--- src/rtl/piso_serializer.sv ---
// piso_serializer: valid/ready parallel-in, serial-out transmitter with framing flags.
// Define PISO_PARITY_EN to append an even-parity bit after each word.
`timescale 1ns/1ps
module piso_serializer #(
    parameter int WIDTH     = 8,
    parameter int MSB_FIRST = 1
) (
    input  logic             CLK,
    input  logic             RSTn,
    input  logic             LOAD_VALID,
    output logic             LOAD_READY,
    input  logic [WIDTH-1:0] DATA_IN,
    output logic             SER_OUT,
    output logic             SER_OUTn,
    output logic             SER_VALID,
    output logic             SER_FIRST,
    output logic             DONE
);
    localparam int CNT_W = $clog2(WIDTH + 1);
`ifdef PISO_PARITY_EN
    localparam logic [CNT_W-1:0] LAST_IDX  = CNT_W'(WIDTH);
    localparam logic [CNT_W-1:0] DATA_LAST = CNT_W'(WIDTH - 1);
`else
    localparam logic [CNT_W-1:0] LAST_IDX  = CNT_W'(WIDTH - 1);
`endif

    typedef enum logic {IDLE, SHIFT} state_t;

    state_t           state;
    logic [WIDTH-1:0] shift_reg;
    logic [CNT_W-1:0] bit_cnt;
`ifdef PISO_PARITY_EN
    logic             parity_bit;
`endif

    logic             first_bit;
    logic             head_bit;
    logic [WIDTH-1:0] data_adv;
    logic [WIDTH-1:0] shift_adv;

    // The register always holds the bits not yet presented, oldest at the output end.
    assign first_bit = (MSB_FIRST != 0) ? DATA_IN[WIDTH-1]   : DATA_IN[0];
    assign head_bit  = (MSB_FIRST != 0) ? shift_reg[WIDTH-1] : shift_reg[0];
    assign data_adv  = (MSB_FIRST != 0) ? (DATA_IN << 1)     : (DATA_IN >> 1);
    assign shift_adv = (MSB_FIRST != 0) ? (shift_reg << 1)   : (shift_reg >> 1);

    assign LOAD_READY = (state == IDLE);
    assign SER_OUTn   = ~SER_OUT;

    always_ff @(posedge CLK or negedge RSTn) begin
        if (!RSTn) begin
            state      <= IDLE;
            shift_reg  <= '0;
            bit_cnt    <= '0;
            SER_OUT    <= 1'b0;
            SER_VALID  <= 1'b0;
            SER_FIRST  <= 1'b0;
            DONE       <= 1'b0;
`ifdef PISO_PARITY_EN
            parity_bit <= 1'b0;
`endif
        end else begin
            case (state)
                IDLE: begin
                    DONE      <= 1'b0;
                    SER_OUT   <= 1'b0;
                    SER_VALID <= 1'b0;
                    SER_FIRST <= 1'b0;
                    if (LOAD_VALID) begin
                        state      <= SHIFT;
                        shift_reg  <= data_adv;
                        bit_cnt    <= '0;
                        SER_OUT    <= first_bit;
                        SER_VALID  <= 1'b1;
                        SER_FIRST  <= 1'b1;
`ifdef PISO_PARITY_EN
                        parity_bit <= ^DATA_IN;
`endif
                    end
                end
                SHIFT: begin
                    SER_FIRST <= 1'b0;
                    if (bit_cnt == LAST_IDX) begin
                        state     <= IDLE;
                        SER_OUT   <= 1'b0;
                        SER_VALID <= 1'b0;
                        DONE      <= 1'b1;
                    end else begin
                        bit_cnt   <= bit_cnt + 1'b1;
                        shift_reg <= shift_adv;
                        SER_OUT   <= head_bit;
`ifdef PISO_PARITY_EN
                        if (bit_cnt == DATA_LAST) begin
                            SER_OUT <= parity_bit;
                        end
`endif
                    end
                end
                default: state <= IDLE;
            endcase
        end
    end
endmodule

--- config.mk ---
export PLATFORM = asap7
export DESIGN_NAME = piso_serializer
export DESIGN_NICKNAME = d
export VERILOG_FILES = /design/src/rtl/piso_serializer.sv
export SDC_FILE = /design/constraint.sdc
export NUM_CORES = 1
export LEC_CHECK = 0
export ABC_CLOCK_PERIOD_IN_PS = 370
export BUFFER_PORTS_ARGS = -buffer_cell BUFx2_ASAP7_75t_R
export CORE_MARGIN = 1
export CORE_UTILIZATION = 55
export CORNER = TC
export CTS_BUF_LIST = BUFx16f_ASAP7_75t_R
export CTS_CLUSTER_SIZE = 28
export DETAILED_ROUTE_END_ITERATION = 8
export PLACE_DENSITY_LB_ADDON = 0.15
export SYNTH_ARGS = -nofsm -noshare
export SYNTH_HDL_FRONTEND = slang
export SYNTH_SLANG_ARGS = --single-unit
export TNS_END_PERCENT = 1
--- constraint.sdc ---
# times in ps, capacitances in fF
create_clock -name CLK -period 370 [get_ports CLK]
set_input_delay 37 -clock CLK [delete_from_list [all_inputs] [get_ports CLK]]
set_output_delay 37 -clock CLK [all_outputs]
set_load 5 [all_outputs]
--- asap7_excerpts/config.mk ---
# Excerpt of asap7/config.mk
# A value set with ?= is a default, which the design's own settings replace.
export DONT_USE_CELLS          = *x1p*_ASAP7* *xp*_ASAP7*
export DONT_USE_CELLS          += SDF* ICG*
export PLACE_DENSITY ?= 0.60
export MIN_ROUTING_LAYER       ?= M2
export MIN_CLK_ROUTING_LAYER   ?= M4
export MAX_ROUTING_LAYER       ?= M7
--- asap7_excerpts/tech.lef ---
# Excerpt of asap7/lef/asap7_tech_1x_201209.lef
LAYER M1
  TYPE ROUTING ;
  DIRECTION VERTICAL ;
  PITCH 0.036 ;
  WIDTH 0.018 ;
END M1
LAYER M2
  TYPE ROUTING ;
  DIRECTION HORIZONTAL ;
  WIDTH 0.018 ;
  PITCH 0.045 0.036 ;
END M2
LAYER M3
  TYPE ROUTING ;
  DIRECTION VERTICAL ;
  PITCH 0.036 ;
  WIDTH 0.018 ;
END M3
LAYER M4
  TYPE ROUTING ;
  DIRECTION HORIZONTAL ;
  PITCH 0.048 ;
  WIDTH 0.024 ;
END M4
LAYER M5
  TYPE ROUTING ;
  DIRECTION VERTICAL ;
  PITCH 0.048 ;
  WIDTH 0.024 ;
END M5
LAYER M6
  TYPE ROUTING ;
  DIRECTION HORIZONTAL ;
  PITCH 0.064 ;
  WIDTH 0.032 ;
END M6
LAYER M7
  TYPE ROUTING ;
  DIRECTION VERTICAL ;
  PITCH 0.064 ;
  WIDTH 0.032 ;
  TYPE ROUTING ;
  DIRECTION VERTICAL ;
END M7
# Excerpt of asap7/lef/asap7sc7p5t_28_R_1x_220121a.lef
SITE asap7sc7p5t
  CLASS CORE ;
  SIZE 0.054 BY 0.270 ;
END asap7sc7p5t
--- asap7_excerpts/setRC.tcl ---
# Excerpt of asap7/setRC.tcl
# kohm/um and fF/um, for estimates until the routed wires are extracted.
set_layer_rc -layer M2 -resistance 4.62311E-02 -capacitance 1.84542E-01
set_layer_rc -layer M3 -resistance 3.63251E-02 -capacitance 1.53955E-01
set_layer_rc -layer M4 -resistance 2.03083E-02 -capacitance 1.89434E-01
set_layer_rc -layer M5 -resistance 1.93005E-02 -capacitance 1.71593E-01
set_layer_rc -layer M6 -resistance 1.18619E-02 -capacitance 1.76146E-01
set_layer_rc -layer M7 -resistance 1.25311E-02 -capacitance 1.47030E-01
set_wire_rc -signal -resistance 3.23151E-02 -capacitance 1.73323E-01
set_wire_rc -clock -resistance 5.13971E-02 -capacitance 1.44549E-01
--- asap7_excerpts/cells.lib ---
/* An excerpt, not the whole library; the values are those that the flow read. It holds, for a
   selection of cell families, the type with the most total area after synthesis (run 1). Some cells
   of the worst setup path after layout (run 1) are included. Some of that path's arcs have their
   delay table, with only the index points near the path's slews and loads. The other tables are
   samples, cut to their first index points. All files have the units and conditions of the first.
   Everything else is left out. */
/* asap7/lib/NLDM/asap7sc7p5t_INVBUF_RVT_TT_nldm_220122.lib.gz */
library (asap7sc7p5t_INVBUF_RVT_TT_nldm_211120) {
  delay_model : table_lookup;
  capacitive_load_unit (1,ff);
  leakage_power_unit : "1pW";
  time_unit : "1ps";
  voltage_unit : "1V";
  input_threshold_pct_fall : 50;
  input_threshold_pct_rise : 50;
  nom_temperature : 25;
  nom_voltage : 0.7;
  output_threshold_pct_fall : 50;
  output_threshold_pct_rise : 50;
  slew_lower_threshold_pct_fall : 10;
  slew_lower_threshold_pct_rise : 10;
  slew_upper_threshold_pct_fall : 90;
  slew_upper_threshold_pct_rise : 90;
  operating_conditions (PVT_0P7V_25C) {
    process : 1;
    temperature : 25;
    voltage : 0.7;
  }
  lu_table_template (delay_template_7x7_x1) {
    variable_1 : input_net_transition;
    variable_2 : total_output_net_capacitance;
  }
  cell (BUFx2_ASAP7_75t_R) {
    area : 0.0729;
    pin (Y) {
      direction : output;
      function : "A";
      timing () {
        related_pin : "A";
        timing_sense : positive_unate;
        timing_type : combinational;
        cell_rise (delay_template_7x7_x1) {
          index_1 ("40, 80, 160");
          index_2 ("2.88, 5.76");
          values ( \
            "31.04, 37.1229", \
            "38.488, 44.615", \
            "48.4698, 54.6971" \
          );
        }
      }
    }
    pin (A) {
      direction : input;
      capacitance : 0.534279;
    }
  }
  cell (BUFx3_ASAP7_75t_R) {
    area : 0.08748;
    pin (Y) {
      direction : output;
      function : "A";
      timing () {
        related_pin : "A";
        timing_sense : positive_unate;
        timing_type : combinational;
        cell_rise (delay_template_7x7_x1) {
          index_1 ("40, 80, 160");
          index_2 ("11.52, 23.04");
          values ( \
            "40.228, 55.5787", \
            "47.4627, 62.842", \
            "57.2867, 72.6131" \
          );
        }
      }
    }
    pin (A) {
      direction : input;
      capacitance : 0.62959;
    }
  }
}
/* asap7/lib/NLDM/asap7sc7p5t_OA_RVT_TT_nldm_211120.lib.gz */
library (asap7sc7p5t_OA_RVT_TT_nldm_211120) {
  cell (OA22x2_ASAP7_75t_R) {
    area : 0.1458;
    leakage_power () {
      value : 190.833;
    }
    pin (Y) {
      direction : output;
      function : "(A1 * B1) + (A1 * B2) + (A2 * B1) + (A2 * B2)";
    }
    pin (A1) {
      direction : input;
      capacitance : 0.547235;
    }
    pin (A2) {
      direction : input;
      capacitance : 0.585863;
    }
    pin (B1) {
      direction : input;
      capacitance : 0.500152;
    }
    pin (B2) {
      direction : input;
      capacitance : 0.554659;
    }
  }
}
/* asap7/lib/NLDM/asap7sc7p5t_SEQ_RVT_TT_nldm_220123.lib */
library (asap7sc7p5t_SEQ_RVT_TT_nldm_220123) {
  lu_table_template (delay_template_7x7) {
    variable_1 : input_net_transition;
    variable_2 : total_output_net_capacitance;
  }
  power_lut_template (passive_power_template_7x1) {
    variable_1 : input_transition_time;
  }
  cell (DFFASRHQNx1_ASAP7_75t_R) {
    area : 0.37908;
    leakage_power () {
      value : 288.555;
    }
    pin (QN) {
      direction : output;
      function : "IQN";
      timing () {
        related_pin : "CLK";
        timing_sense : non_unate;
        timing_type : rising_edge;
        cell_rise (delay_template_7x7) {
          index_1 ("5, 10");
          index_2 ("1.44, 2.88, 5.76");
          values ( \
            "56.4726, 65.0016, 79.1087", \
            "58.1956, 66.7304, 80.8384" \
          );
        }
      }
    }
    pin (CLK) {
      direction : input;
      capacitance : 0.462899;
      internal_power () {
        when : "(!D * !RESETN * !SETN * !QN)";
        rise_power (passive_power_template_7x1) {
          index_1 ("5, 10");
          values ( \
            "0.267014, 0.264108" \
          );
        }
      }
    }
    pin (D) {
      direction : input;
      capacitance : 0.561679;
    }
    pin (RESETN) {
      direction : input;
      capacitance : 0.73979;
    }
    pin (SETN) {
      direction : input;
      capacitance : 1.07945;
    }
    ff (IQN,IQNN) {
      clear : "!SETN";
      clocked_on : "CLK";
      next_state : "!D";
      preset : "!RESETN";
    }
  }
}
/* asap7/lib/NLDM/asap7sc7p5t_SIMPLE_RVT_TT_nldm_211120.lib.gz */
library (asap7sc7p5t_SIMPLE_RVT_TT_nldm_211120) {
  power_lut_template (power_template_7x7_x1) {
    variable_1 : input_transition_time;
    variable_2 : total_output_net_capacitance;
  }
  cell (NAND2x1_ASAP7_75t_R) {
    area : 0.08748;
    leakage_power () {
      value : 91.2355;
    }
    pin (Y) {
      direction : output;
      function : "(!A) + (!B)";
      internal_power () {
        related_pin : "B";
        rise_power (power_template_7x7_x1) {
          index_1 ("5, 10, 20");
          index_2 ("0.72, 1.44, 2.88");
          values ( \
            "0.193895, 0.201608, 0.207855", \
            "0.186267, 0.19231, 0.1993", \
            "0.178721, 0.183319, 0.190284" \
          );
        }
      }
    }
    pin (A) {
      direction : input;
      capacitance : 0.990183;
    }
    pin (B) {
      direction : input;
      capacitance : 0.990331;
    }
  }
}
## Yosys cells after proc, flatten, opt, wreduce, memory -nomap -nowiden

Index checks and enable logic that the tools add are counted.

- Register bits after elaboration: 17
- Input bits: 11
- Output and inout port bits: 6
- Logic and storage cells: 32

- $add $sub $neg: 1
- Eq/ne operators: 4
- Mux-type cells: 17
- Bitwise operators: 2
- Reduce and logical (&&, ||, !) cells: 1

Operators with widths:

| cell | number |
|---|---|
| 8-bit 2-to-1 mux | 2 |
| 8-bit one-hot mux with 2 select lines | 1 |
| 1-bit one-hot mux with 2 select lines | 5 |
| 4-bit 2-to-1 mux | 2 |
| 4-bit one-hot mux with 2 select lines | 1 |
| 1-bit 2-to-1 mux | 6 |
| 4-bit by 1-bit adder with 4-bit output (second input constant) | 1 |
| 4-bit by 3-bit equality test with 1-bit output (second input constant) | 1 |
| 2-bit inequality test (second input constant) | 2 |
| 2-bit by 1-bit inequality test with 1-bit output (second input constant) | 1 |
| 1-bit NOT | 2 |
| 2-bit AND reduction | 1 |

## Depth between registers and ports, before layout

Gate-level depths: netlist (run 1).

- Word-level depth: 3
- Depth in mapped cells: 5
- Gate-level depth less buffers: 3

## Worst setup path after synthesis (run 1)

Ideal clock, no wire load.

- Path type: register -> register
- From: register state
- To: register shift_reg[2]
- Setup time: 19.7 ps
- Arrival: 205.1 ps
- Data required time: 350.3 ps
- Path slack: 145.2 ps
- Stages on the path, launching flop included: 6
- Path buffers: 2
- Clock period less this slack: 224.8 ps
- Cells stage by stage: DFFASRHQNx1 -> BUFx4f -> BUFx4f -> INVx2 -> NAND2x1 -> OA211x2

- Cells in the longest elaborated chain, start to end: 3
- Elaborated cells between the ends (all ways): 5
- Those cells by class: eq/ne: 2; mux: 1; bitwise: 1; reduce/logical: 1

RTL lines:

| element | RTL line | RTL |
|---|---|---|
| start, declared | 29 | `state_t state;` |
| start signal, assigned | 52 | `state <= IDLE;` |
| start signal, assigned | 70 | `state <= SHIFT;` |
| start signal, assigned | 84 | `state <= IDLE;` |
| 1-bit NOT | n/a |  |
| 2-bit inequality test (no source line) | n/a |  |
| 2-bit AND reduction (no source line) | n/a |  |
| end signal, assigned | 71 | `shift_reg <= data_adv;` |
| end signal, assigned | 90 | `shift_reg <= shift_adv;` |
| end, declared | 30 | `logic [WIDTH-1:0] shift_reg;` |

Parallel ways exist; a longest one is shown, timed or not.
A chain may end at the register's enable or synchronous reset.

## Worst setup path in the final report (run 1)

- From: register state
- To: output LOAD_READY

- Cells in the longest elaborated chain, start to end: 1

RTL lines:

| element | RTL line | RTL |
|---|---|---|
| 1-bit NOT | n/a |  |
| end, declared | 11 | `output logic LOAD_READY,` |

No other way between the ends.

## The excerpt's cells in the synthesized netlist (run 1)

Instances and area:

| cell type | number | area of all instances (µm²) |
|---|---|---|
| DFFASRHQNx1 | 16 | 6.065 |
| NAND2x1 | 13 | 1.137 |
| OA22x2 | 6 | 0.875 |
| BUFx3 | 2 | 0.175 |
| types not in the excerpt (17) | 54 | 5.074 |
| all cells | 91 | 13.326 |

## Cell delays on the worst setup path of the routed design (run 1)

Extracted parasitics: loads include the wires, and delays are computed at the effective capacitance, not at the whole load.

- Path type: register -> output
- Launch clock arrival: 36.0 ps

Arcs:

| cell type | pins | edge in and out | input wire delay (ps) | input slew (ps) | load (fF) | cell delay (ps) | arrival at the output (ps) |
|---|---|---|---|---|---|---|---|
| DFFASRHQNx1 | CLK->QN | rise->rise | 0.0 | 9.8 | 4.05 | 72.1 | 108.1 |
| BUFx3 | A->Y | rise->rise | 0.4 | 50.7 | 20.45 | 52.2 | 160.8 |
| BUFx2 | A->Y | rise->rise | 0.5 | 68.8 | 5.26 | 41.2 | 202.4 |

- Arrival: 202.9 ps
- Data required time: 333.0 ps
- Path slack: 130.1 ps

==> results_dict.tcl, run 1 <==
set metrics [dict create \
    path_depth 2 \
    critPathMaxStageDelay_ps 72 \
    nNetsFinal 134 \
    critical_path.max_fanout 22 \
    numCtsBuffers 3 \
    cts_tree "done" \
    cts.path.max_buffers 2 \
    die_w_um 6.92 \
    wire_per_inst_um 1.62 \
    dr.pass1.iters 2 \
    crit_required_ps 333 \
    maxClockFrequency_mhz 4170 \
    final-seq-area_um2 6.07 \
    peakVddDrop_uv 10000 \
    startpoint_type "flip-flop" \
    grt.total_usage 0.0679 \
    fin_cells 156 \
    place.gp.congestion 0.471 \
    maxCapViolCount 0 \
    slew_headroom 0.758 \
    synth_area_leaders "DFFASRHQNx1 46%, NAND2x1 8.5%, OA22x2 6.6%, OA211x2 6.1%, OR5x1 5.3%" \
    fin_ws_ps 130 \
    critPathLaunch "state$_DFF_PN0_" \
    ctsHoldBuffers 0 \
    clk_latency_ps 36 \
    grt_max_degree 23 \
    slew_viol_final 0 \
    cts_sinks 16 \
    syn2layout_area_growth_pct 25.5 \
    diodes 0 \
    cp_slowest_cell "DFFASRHQNx1" \
    portBuffers 16 \
    die_h_um 6.92 \
    status "finished, final reports clean" \
    synth.avg_cell_area_um2 0.146 \
    cts-root-buf "BUFx16f" \
    clkSlewWorstSetupHoldPaths_ps 10 \
    setup-violations-final 0 \
    place_ws_ps 153 \
    grt_pass1_vias 932 \
    synth-seq-cells 16 \
    vias 981 \
    num_rows 17 \
    yosys_warnings 1 \
    placed_cells 152 \
    worstSetupPathType "flip-flop to output port" \
    drtAntennaViolNets 0 \
    synth_top_area_frac 0.455 \
    crit_arrival_ps 203 \
    period_share 0.648 \
    die_area_um2 47.9 \
    critPathTopFamily "buffers and inverters" \
    endpoint "LOAD_READY" \
    drive_gt1_frac 0.377 \
    cts_resized 0 \
    crit_chain "BUFx3 > BUFx2" \
    synth_cells 91 \
    dp_hpwl_um 175 \
    initial_core_util 0.597 \
    syn-cell-area_um2 13.3 \
    reg2reg_depth 3 \
    skew_ps 2.02 \
    path_buf_inv 2 \
    n_fill_cell 119 \
    routed_via_density 6.29 \
    core_area_um2 22.3 \
    multi_input_area_um2 5.95 \
    r2r_end "shift_reg[7]$_DFFE_PN0P_" \
    finalWirelength_um 252 \
    rsz0062_at_grt "false" \
    power_density_mw_per_mm2 19800 \
    route.detailed.drc 0 \
    ios 17 \
    largest_register_ffs 7 \
    h-tree-depth 1 \
    ys_seq_area_frac 0.455 \
    fin_crit_ps 240 \
    r2r-start "state$_DFF_PN0_" \
    final.setup.tns_ps 0 \
    grt_first_pass_wirelength_um 418 \
    rrSetupSlack_ps 147 \
    p_leak_nw 11.1 \
    hold_path_class "input pin to asynchronous set/reset pin" \
    synth.largest_area_cell "DFFASRHQNx1" \
    endpoint_kind "output port" \
    drtIter0Drc 7 \
    ys_types 21 \
    cts_setup_buffers 0 \
    worst_pin_slew_ps 77.6 \
    finalHoldViolCount 0 \
    overflow 0 \
]
## cell families after synthesis
| group | after synthesis | share of synthesized area |
|---|---|---|
| compound gates | 25 | 0.237 |
| flops | 16 | 0.455 |
| other cells | 1 | 0.00328 |
| buf+inv | 21 | 0.0952 |
| simple gates | 28 | 0.209 |
## layer usage
| metal | global-route usage | part of all wire | wire, um | vias up |
|---|---|---|---|---|
| M7 | 0 | 0 | 0 | - |
| M6 | 0 | 0 | 0 | 0 |
| M5 | 0.0298 | 0.036 | 9 | 0 |
| M4 | 0.0180 | 0.11 | 28 | 13 |
| M3 | 0.133 | 0.51 | 129 | 82 |
| M2 | 0.152 | 0.33 | 84 | 524 |
| M1 | - | - | - | 362 |
## cell usage after synthesis
master and instances:
DFFASRHQNx1 16, INVx1 13, NAND2x1 13, OA211x2 7, OA22x2 6, OR5x1 6
OA21x2 5, OAI21x1 4, BUFx4f 3, INVx2 3, AND3x1 2, BUFx3 2
NOR2x1 2, OR3x1 2, AND3x2 1, AO221x1 1, AO31x2 1, AO32x1 1
NAND2x2 1, OR2x6 1, TIEHIx1 1
## placed cells by master (no fill, tap or decap)
cell / netlist / routed
OR2x6: 1 / 1
OA22x2: 6 / 6
AO31x2: 1 / 1
AND3x1: 2 / 2
NAND2x1: 13 / 13
OAI21x1: 4 / 4
AO221x1: 1 / 1
DFFASRHQNx1: 16 / 16
OA21x2: 5 / 5
OR3x1: 2 / 2
AND3x2: 1 / 1
AO32x1: 1 / 1
BUFx2: 0 / 16
INVx1: 13 / 13
BUFx16f: 0 / 3
OA211x2: 7 / 7
OR5x1: 6 / 6
NOR2x1: 2 / 2
BUFx3: 2 / 1
INVx2: 3 / 4
NAND2x2: 1 / 1
TIEHIx1: 1 / 16
## worst min-delay path by stage
stage / start / endpoint / slack [ps] / depth (start not counted)
3_3_place_gp: RSTn / DONE$_DFFE_PN0P_ / 48 / 1
2_1_floorplan: RSTn / DONE$_DFFE_PN0P_ / 16 / 0
3_5_place_dp: RSTn / DONE$_DFFE_PN0P_ / 47 / 1
5_1_grt: RSTn / bit_cnt[2]$_DFFE_PN0P_ / 10 / 1
4_1_cts: RSTn / DONE$_DFFE_PN0P_ / 10 / 1
6_report: RSTn / bit_cnt[2]$_DFFE_PN0P_ / 9 / 1
## per-stage QoR
step / instance area, um2 / total power, mW / hold slack (ps) / utilization
2_1_floorplan: 14.0 / 0.234 / 15.8 / -
3_3_place_gp: 15.7 / 0.249 / 47.6 / 0.704
3_5_place_dp: 15.7 / 0.251 / 47.5 / 0.704
4_1_cts: 16.7 / 0.330 / 9.75 / 0.750
5_1_grt: 16.7 / 0.341 / 9.98 / 0.750
6_report: 16.7 / 0.330 / 8.77 / 0.750
## area by class of cell
cell class	count	share of cell area
timing repair buffer	17	0.0750
inverter	16	0.0445
sequential	16	0.363
multi-input combinational	53	0.356
clock inverter	1	0.00349
clock buffer	3	0.0575
tie	16	0.0418
tap	34	0.0593
## power breakdown
| part | total (mW) | switching, mW | internal, mW |
|---|---|---|---|
| Clock | 0.0785 | 0.0218 | 0.0567 |
| Combinational | 0.143 | 0.0736 | 0.0694 |
| Sequential | 0.109 | 0.0265 | 0.0823 |
(Power assumes the default switching activity.)
==> run 2: changes to the inputs <==
- ABC_AREA: default -> 1
- ABC_CLOCK_PERIOD_IN_PS: 370 -> 230
- clock period: 370 -> 230 ps (I/O delays scaled with it)
==> run 2 against run 1 <==
  * Register-to-register slack got worse by 130 ps
  * Wire length down 13%
  * Hold slack worse by 0.21 ps
  * Clock skew shrank 0.89 ps
  * Global-route usage is 0.63 points lower
  * Core utilization is 1.9 points lower
  * Clock-buffer cell count is the same
  * Worst setup slack worse by 120 ps
  * Sequential share of layout area decreased by 2.3 points
  * Critical path type is now flip-flop to flip-flop
  * Largest cell class is now multi-input gates
==> results_dict.tcl, run 2 <==
set metrics [dict create \
    status "finished, final reports clean" \
    drive_gt1_frac 0.338 \
    yosys_warnings 1 \
    worstSetupPathType "flip-flop to flip-flop" \
    final_common_cell "BUFx2" \
    power_density_mw_per_mm2 32600 \
    min_from "DATA_IN[7]" \
    whs_endpoint "SER_OUT$_DFF_PN0_" \
    endpoint_kind "flip-flop" \
    rrSetupSlack_ps 14 \
    route.detailed.drc 0 \
    cts_tree "done" \
    ys_seq_area_frac 0.430 \
    synth_most_common_cell "DFFASRHQNx1" \
    rsz0062_at_grt "false" \
    holdPathStages 3 \
    cts-root-buf "BUFx16f" \
    crit_arrival_ps 232 \
    cts_sinks 16 \
    post_dp_cell_area_um2 16.8 \
    most-common-layout-cells "17 x BUFx2, 16 x DFFASRHQNx1, 16 x TIEHIx1" \
    r2r-start "bit_cnt[0]$_DFFE_PN0P_" \
    grt_max_degree 17 \
    setup-violations-final 0 \
    wire_per_inst_um 1.31 \
    drtAntennaViolNets 0 \
    n_fill_cell 133 \
    ios 17 \
    synth.largest_area_cell "DFFASRHQNx1" \
    finalHoldViolCount 0 \
    synth_area_leaders "DFFASRHQNx1 43%, NAND2x2 9.3%, NAND3x1 9.1%, OAI21x1 7.4%, AO21x1 5.6%" \
    synth-seq-cells 16 \
    clkSlewWorstSetupHoldPaths_ps 9 \
    clk_latency_ps 35 \
    routed_via_density 5.25 \
    syn-cell-area_um2 14.1 \
    grt.total_usage 0.0616 \
    critical_path.max_fanout 7 \
    grt_pass1_vias 902 \
    overflow 0 \
    dp_hpwl_um 163 \
    vias 871 \
    peakVddDrop_uv 12500 \
    syn2layout_area_growth_pct 26.5 \
    initial_core_util 0.578 \
    drtIter0Drc 19 \
    core_area_um2 24.4 \
    period_share 0.940 \
    dr.pass1.iters 2 \
    num_rows 18 \
    hold_path_class "input pin to flip-flop" \
    p_leak_nw 11.8 \
    maxCapViolCount 0 \
    fin_crit_ps 216 \
    maxClockFrequency_mhz 4630 \
    grt_first_pass_wirelength_um 387 \
    place.gp.congestion 0.472 \
    largest_register_ffs 7 \
    final_area_um2 17.8 \
    r2r_end "shift_reg[5]$_DFFE_PN0P_" \
    reg2reg_depth 5 \
    slew_viol_final 0 \
    diodes 0 \
    skew_ps 1.12 \
    die_area_um2 49.9 \
    yosys_most_used_dff "DFFASRHQNx1" \
    crit_required_ps 246 \
    startpoint_type "flip-flop" \
    cts.path.max_buffers 2 \
    die_h_um 7.06 \
    worst_pin_slew_ps 73.7 \
    die_w_um 7.06 \
    nNetsFinal 143 \
    synth_top_area_frac 0.430 \
    whs_ps 8.55 \
    finalWirelength_um 218 \
    synth.avg_cell_area_um2 0.152 \
    h-tree-depth 1 \
    ys_types 19 \
    synthTopCellsByCount "16 x DFFASRHQNx1, 14 x INVx1, 9 x AO21x1, 9 x NAND2x2, 9 x OAI21x1" \
    slew_headroom 0.770 \
    portBuffers 16 \
    synth_cells 93 \
    numCtsBuffers 3 \
    async_flop_share 1.00 \
]
## run 2: cell types whose count changed in the layout (fill, tap and decap cells not counted), moves of 3 or more
cell     change
OAI21x1      +5
NAND2x1     -10
NOR2x1       +5
OR5x1        -6
AO21x1       +9
AND2x2       +3
NAND2x2      +8
NAND3x1      +8
BUFx3        +3
OA22x2       -6
OA211x2      -6
OA21x2       -5
## run 2: final cells by class
type                            instances  area (um2)  share of cell area
Tap cell                               36        1.05              0.0589
Tie cell                               16       0.700              0.0392
Sequential cell                        16        6.07               0.340
Multi-Input combinational cell         54        6.30               0.353
Clock buffer                            3       0.962              0.0540
Inverter                               18       0.875              0.0491
Timing Repair Buffer                   23        1.88               0.105
## run 2: logic make-up (layout without fill, tap and decap cells)
logic type | after synthesis | after routing | synth area share
AO/OA/AOI/OAI | 22 | 22 | 0.165
buffers and inverters | 22 | 44 | 0.120
other | 1 | 16 | 0.00310
AND/OR/NAND/NOR | 32 | 32 | 0.281
flip-flops | 16 | 16 | 0.430
## run 2: stage by stage
stage	instances	setup slack (ps)	TNS [ps]	utilization	power, mW
2_1_floorplan	108	-2.11	-12.7	-	0.430
3_3_place_gp	162	18.1	0	0.688	0.456
3_5_place_dp	162	12.7	0	0.688	0.459
4_1_cts	166	13.9	0	0.731	0.583
5_1_grt	166	6.97	0	0.731	0.602
6_report	166	13.8	0	0.731	0.581
## run 2: routing by layer
metal	share of wire	track usage	vias up	routed length, um
M4	0.064	0.0209	13	14
M2	0.38	0.124	478	82
M3	0.49	0.126	33	107
M1	-	-	347	-
M7	0	0	-	0
M5	0.055	0.0324	0	12
M6	0	0	0	0
## run 2: what timing repair did
| action | CTS | global route |
|---|---|---|
| setup buffers | 0 | 0 |
| endpoints found under the hold margin | 16 | 0 |
| hold buffers | 1 | 0 |
| gates resized for setup | 0 | 0 |
## run 2: worst max-delay path: stages (launching register included)
cell and delay, ps:
DFFASRHQNx1 70, NOR2x2 21, BUFx3 26, AOI21x1 38, OAI21x1 24, NAND2x2 16
## run 2: worst max path at each step
stage	start	endpoint	slack [ps]	cells past startpoint
after floorplan	state$_DFF_PN0_	shift_reg[2]$_DFFE_PN0P_	-2	5
after global placement	bit_cnt[0]$_DFFE_PN0P_	shift_reg[4]$_DFFE_PN0P_	18	5
after CTS	bit_cnt[0]$_DFFE_PN0P_	shift_reg[6]$_DFFE_PN0P_	14	5
after global routing	bit_cnt[0]$_DFFE_PN0P_	shift_reg[3]$_DFFE_PN0P_	7	5
final	bit_cnt[0]$_DFFE_PN0P_	shift_reg[5]$_DFFE_PN0P_	14	5
after detailed placement	bit_cnt[0]$_DFFE_PN0P_	shift_reg[6]$_DFFE_PN0P_	13	5
## run 2: power by group
| part | switching, mW | internal [mW] |
|---|---|---|
| Sequential | 0.0256 | 0.124 |
| Combinational | 0.188 | 0.120 |
| Clock | 0.0323 | 0.0901 |
| Total | 0.246 | 0.334 |
==> run 3: changes to the inputs <==
- ABC_CLOCK_PERIOD_IN_PS: 230 -> 215
- clock period: 230 -> 215 ps (I/O delays scaled with it)
==> run 3 against run 2 <==
  * Worst setup slack improved by 0.54 ps
  * Global-route usage grew 0.19 points
  * Die area unchanged
  * Core utilization rose by 2.5 points
  * Clock power grew 11%
  * Hold slack got worse by 2.6 ps
  * Wire length rose by 4.6%
  * Cell area grew 3.4%
  * Combinational power grew 17%
  * Sequential power up 6%
  * Critical path type unchanged
  * Largest cell class unchanged
==> results_dict.tcl, run 3 (synthesis gave the netlist of run 2 again) <==
set metrics [dict create \
    holdPathStages 3 \
    period_share 0.933 \
    n_fill_cell 131 \
    slew_viol_final 0 \
    p_leak_nw 12.7 \
    h-tree-depth 1 \
    final_common_cell "BUFx2" \
    power_density_mw_per_mm2 35600 \
    crit_chain "BUFx6f > NAND2x2 > BUFx3 > NAND2x2 > OAI21x1" \
    cts.path.max_buffers 2 \
    total_power_uw 656 \
    initial_core_util 0.578 \
    clkSlewWorstSetupHoldPaths_ps 10 \
    cts_tree "done" \
    cp_slowest_cell "DFFASRHQNx1" \
    critical_path.max_fanout 13 \
    grt_max_degree 17 \
    route.detailed.drc 0 \
    dr.pass1.iters 2 \
    grt.total_usage 0.0635 \
    cts_sinks 16 \
    grt_pass1_vias 979 \
    finalHoldViolCount 0 \
    maxCapViolCount 0 \
    whs_endpoint "SER_OUT$_DFF_PN0_" \
    reg2reg_depth 5 \
    critPathTopFamily "flip-flops" \
    fin_crit_ps 201 \
    nNetsFinal 148 \
    most-common-layout-cells "17 x BUFx2, 16 x DFFASRHQNx1, 16 x TIEHIx1" \
    critPathMaxStageDelay_ps 67 \
    core_area_um2 24.4 \
    final.setup.tns_ps 0 \
    status "finished, final reports clean" \
    r2r_end "shift_reg[1]$_DFFE_PN0P_" \
    hold_path_class "input pin to flip-flop" \
    die_w_um 7.06 \
    vias 909 \
    rsz0062_at_grt "false" \
    min_from "DATA_IN[7]" \
    ios 17 \
    grt_first_pass_wirelength_um 405 \
    endpoint_kind "flip-flop" \
    setup-violations-final 0 \
    path_depth 5 \
    r2r-start "state$_DFF_PN0_" \
    worstSetupPathType "flip-flop to flip-flop" \
    finalWirelength_um 228 \
    numCtsBuffers 3 \
    skew_ps 1.90 \
    slew_headroom 0.775 \
    die_h_um 7.06 \
    crit_required_ps 232 \
    cts-root-buf "BUFx16f" \
    drive_gt1_frac 0.368 \
    drtAntennaViolNets 0 \
    rrSetupSlack_ps 14 \
    cts_resized 0 \
    dp_hpwl_um 172 \
    num_rows 18 \
    overflow 0 \
    final_util 0.756 \
    peakVddDrop_uv 16600 \
    syn2layout_area_growth_pct 30.8 \
    wire_per_inst_um 1.33 \
    startpoint_type "flip-flop" \
    place.gp.congestion 0.483 \
    die_area_um2 49.9 \
    clk_latency_ps 36 \
    path_common_cell "NAND2x2" \
    portBuffers 16 \
    final_area_um2 18.4 \
    largest_register_ffs 7 \
    post_dp_cell_area_um2 17.1 \
    drtIter0Drc 17 \
    worst_pin_slew_ps 72.0 \
    routed_via_density 5.28 \
    maxClockFrequency_mhz 4980 \
    diodes 0 \
    path_buf_inv 2 \
    crit_arrival_ps 218 \
]
run 3: cell count changes in the layout (fill, tap and decap cells not counted), sizes merged:
cell / before / now
BUF: 26 / 31
INV: 18 / 19
run 3: worst max path at each step:
| stage | to | from |
|---|---|---|
| after floorplan | shift_reg[2]$_DFFE_PN0P_ | state$_DFF_PN0_ |
| after global placement | shift_reg[6]$_DFFE_PN0P_ | bit_cnt[1]$_DFFE_PN0P_ |
| after detailed placement | shift_reg[5]$_DFFE_PN0P_ | bit_cnt[1]$_DFFE_PN0P_ |
| after CTS | shift_reg[5]$_DFFE_PN0P_ | bit_cnt[1]$_DFFE_PN0P_ |
| after global routing | shift_reg[5]$_DFFE_PN0P_ | bit_cnt[0]$_DFFE_PN0P_ |
| final | shift_reg[1]$_DFFE_PN0P_ | state$_DFF_PN0_ |
run 3: area by class of cell:
type	count	area, um2	share of cell area
multi-input combinational	54	6.30	0.342
sequential	16	6.07	0.329
timing repair buffer	28	2.43	0.132
tap	36	1.05	0.0569
clock buffer	3	0.962	0.0522
inverter	18	0.875	0.0474
tie	16	0.700	0.0379
clock inverter	1	0.0583	0.00316
run 3: through the flow:
step / hold WS (ps) / worst slack [ps] / std cells
3_3_place_gp: 32.3 / 8.50 / 165
2_1_floorplan: 0.337 / -17.1 / 108
4_1_cts: 6.28 / 3.42 / 170
6_report: 5.95 / 14.4 / 172
5_1_grt: 5.95 / 7.61 / 172
3_5_place_dp: 32.4 / 4.34 / 165
run 3: worst min-delay path, stage by stage:
cell	delay, ps
BUFx2	15
INVx1	8
OAI22x1	9
run 3: power breakdown:
group	total [mW]	leakage [nW]	switching (mW)	internal, mW
combinational	0.360	8.42	0.209	0.151
sequential	0.159	2.64	0.0264	0.133
clock	0.136	1.59	0.0387	0.0977
total	0.656	12.7	0.274	0.382
run 3: what timing repair did:
item | CTS | global route
hold buffers | 1 | 0
endpoints found under the setup margin | 0 | 6
setup buffers | 0 | 2
endpoints found under the hold margin | 16 | 0
run 3: metal layers:
layer  vias up  track usage  wire (um)
M6           0            0          0
M1         358            -          -
M7           -            0          0
M2         506        0.115         82
M4          11       0.0259         17
M3          34        0.144        118
M5           0       0.0239         10
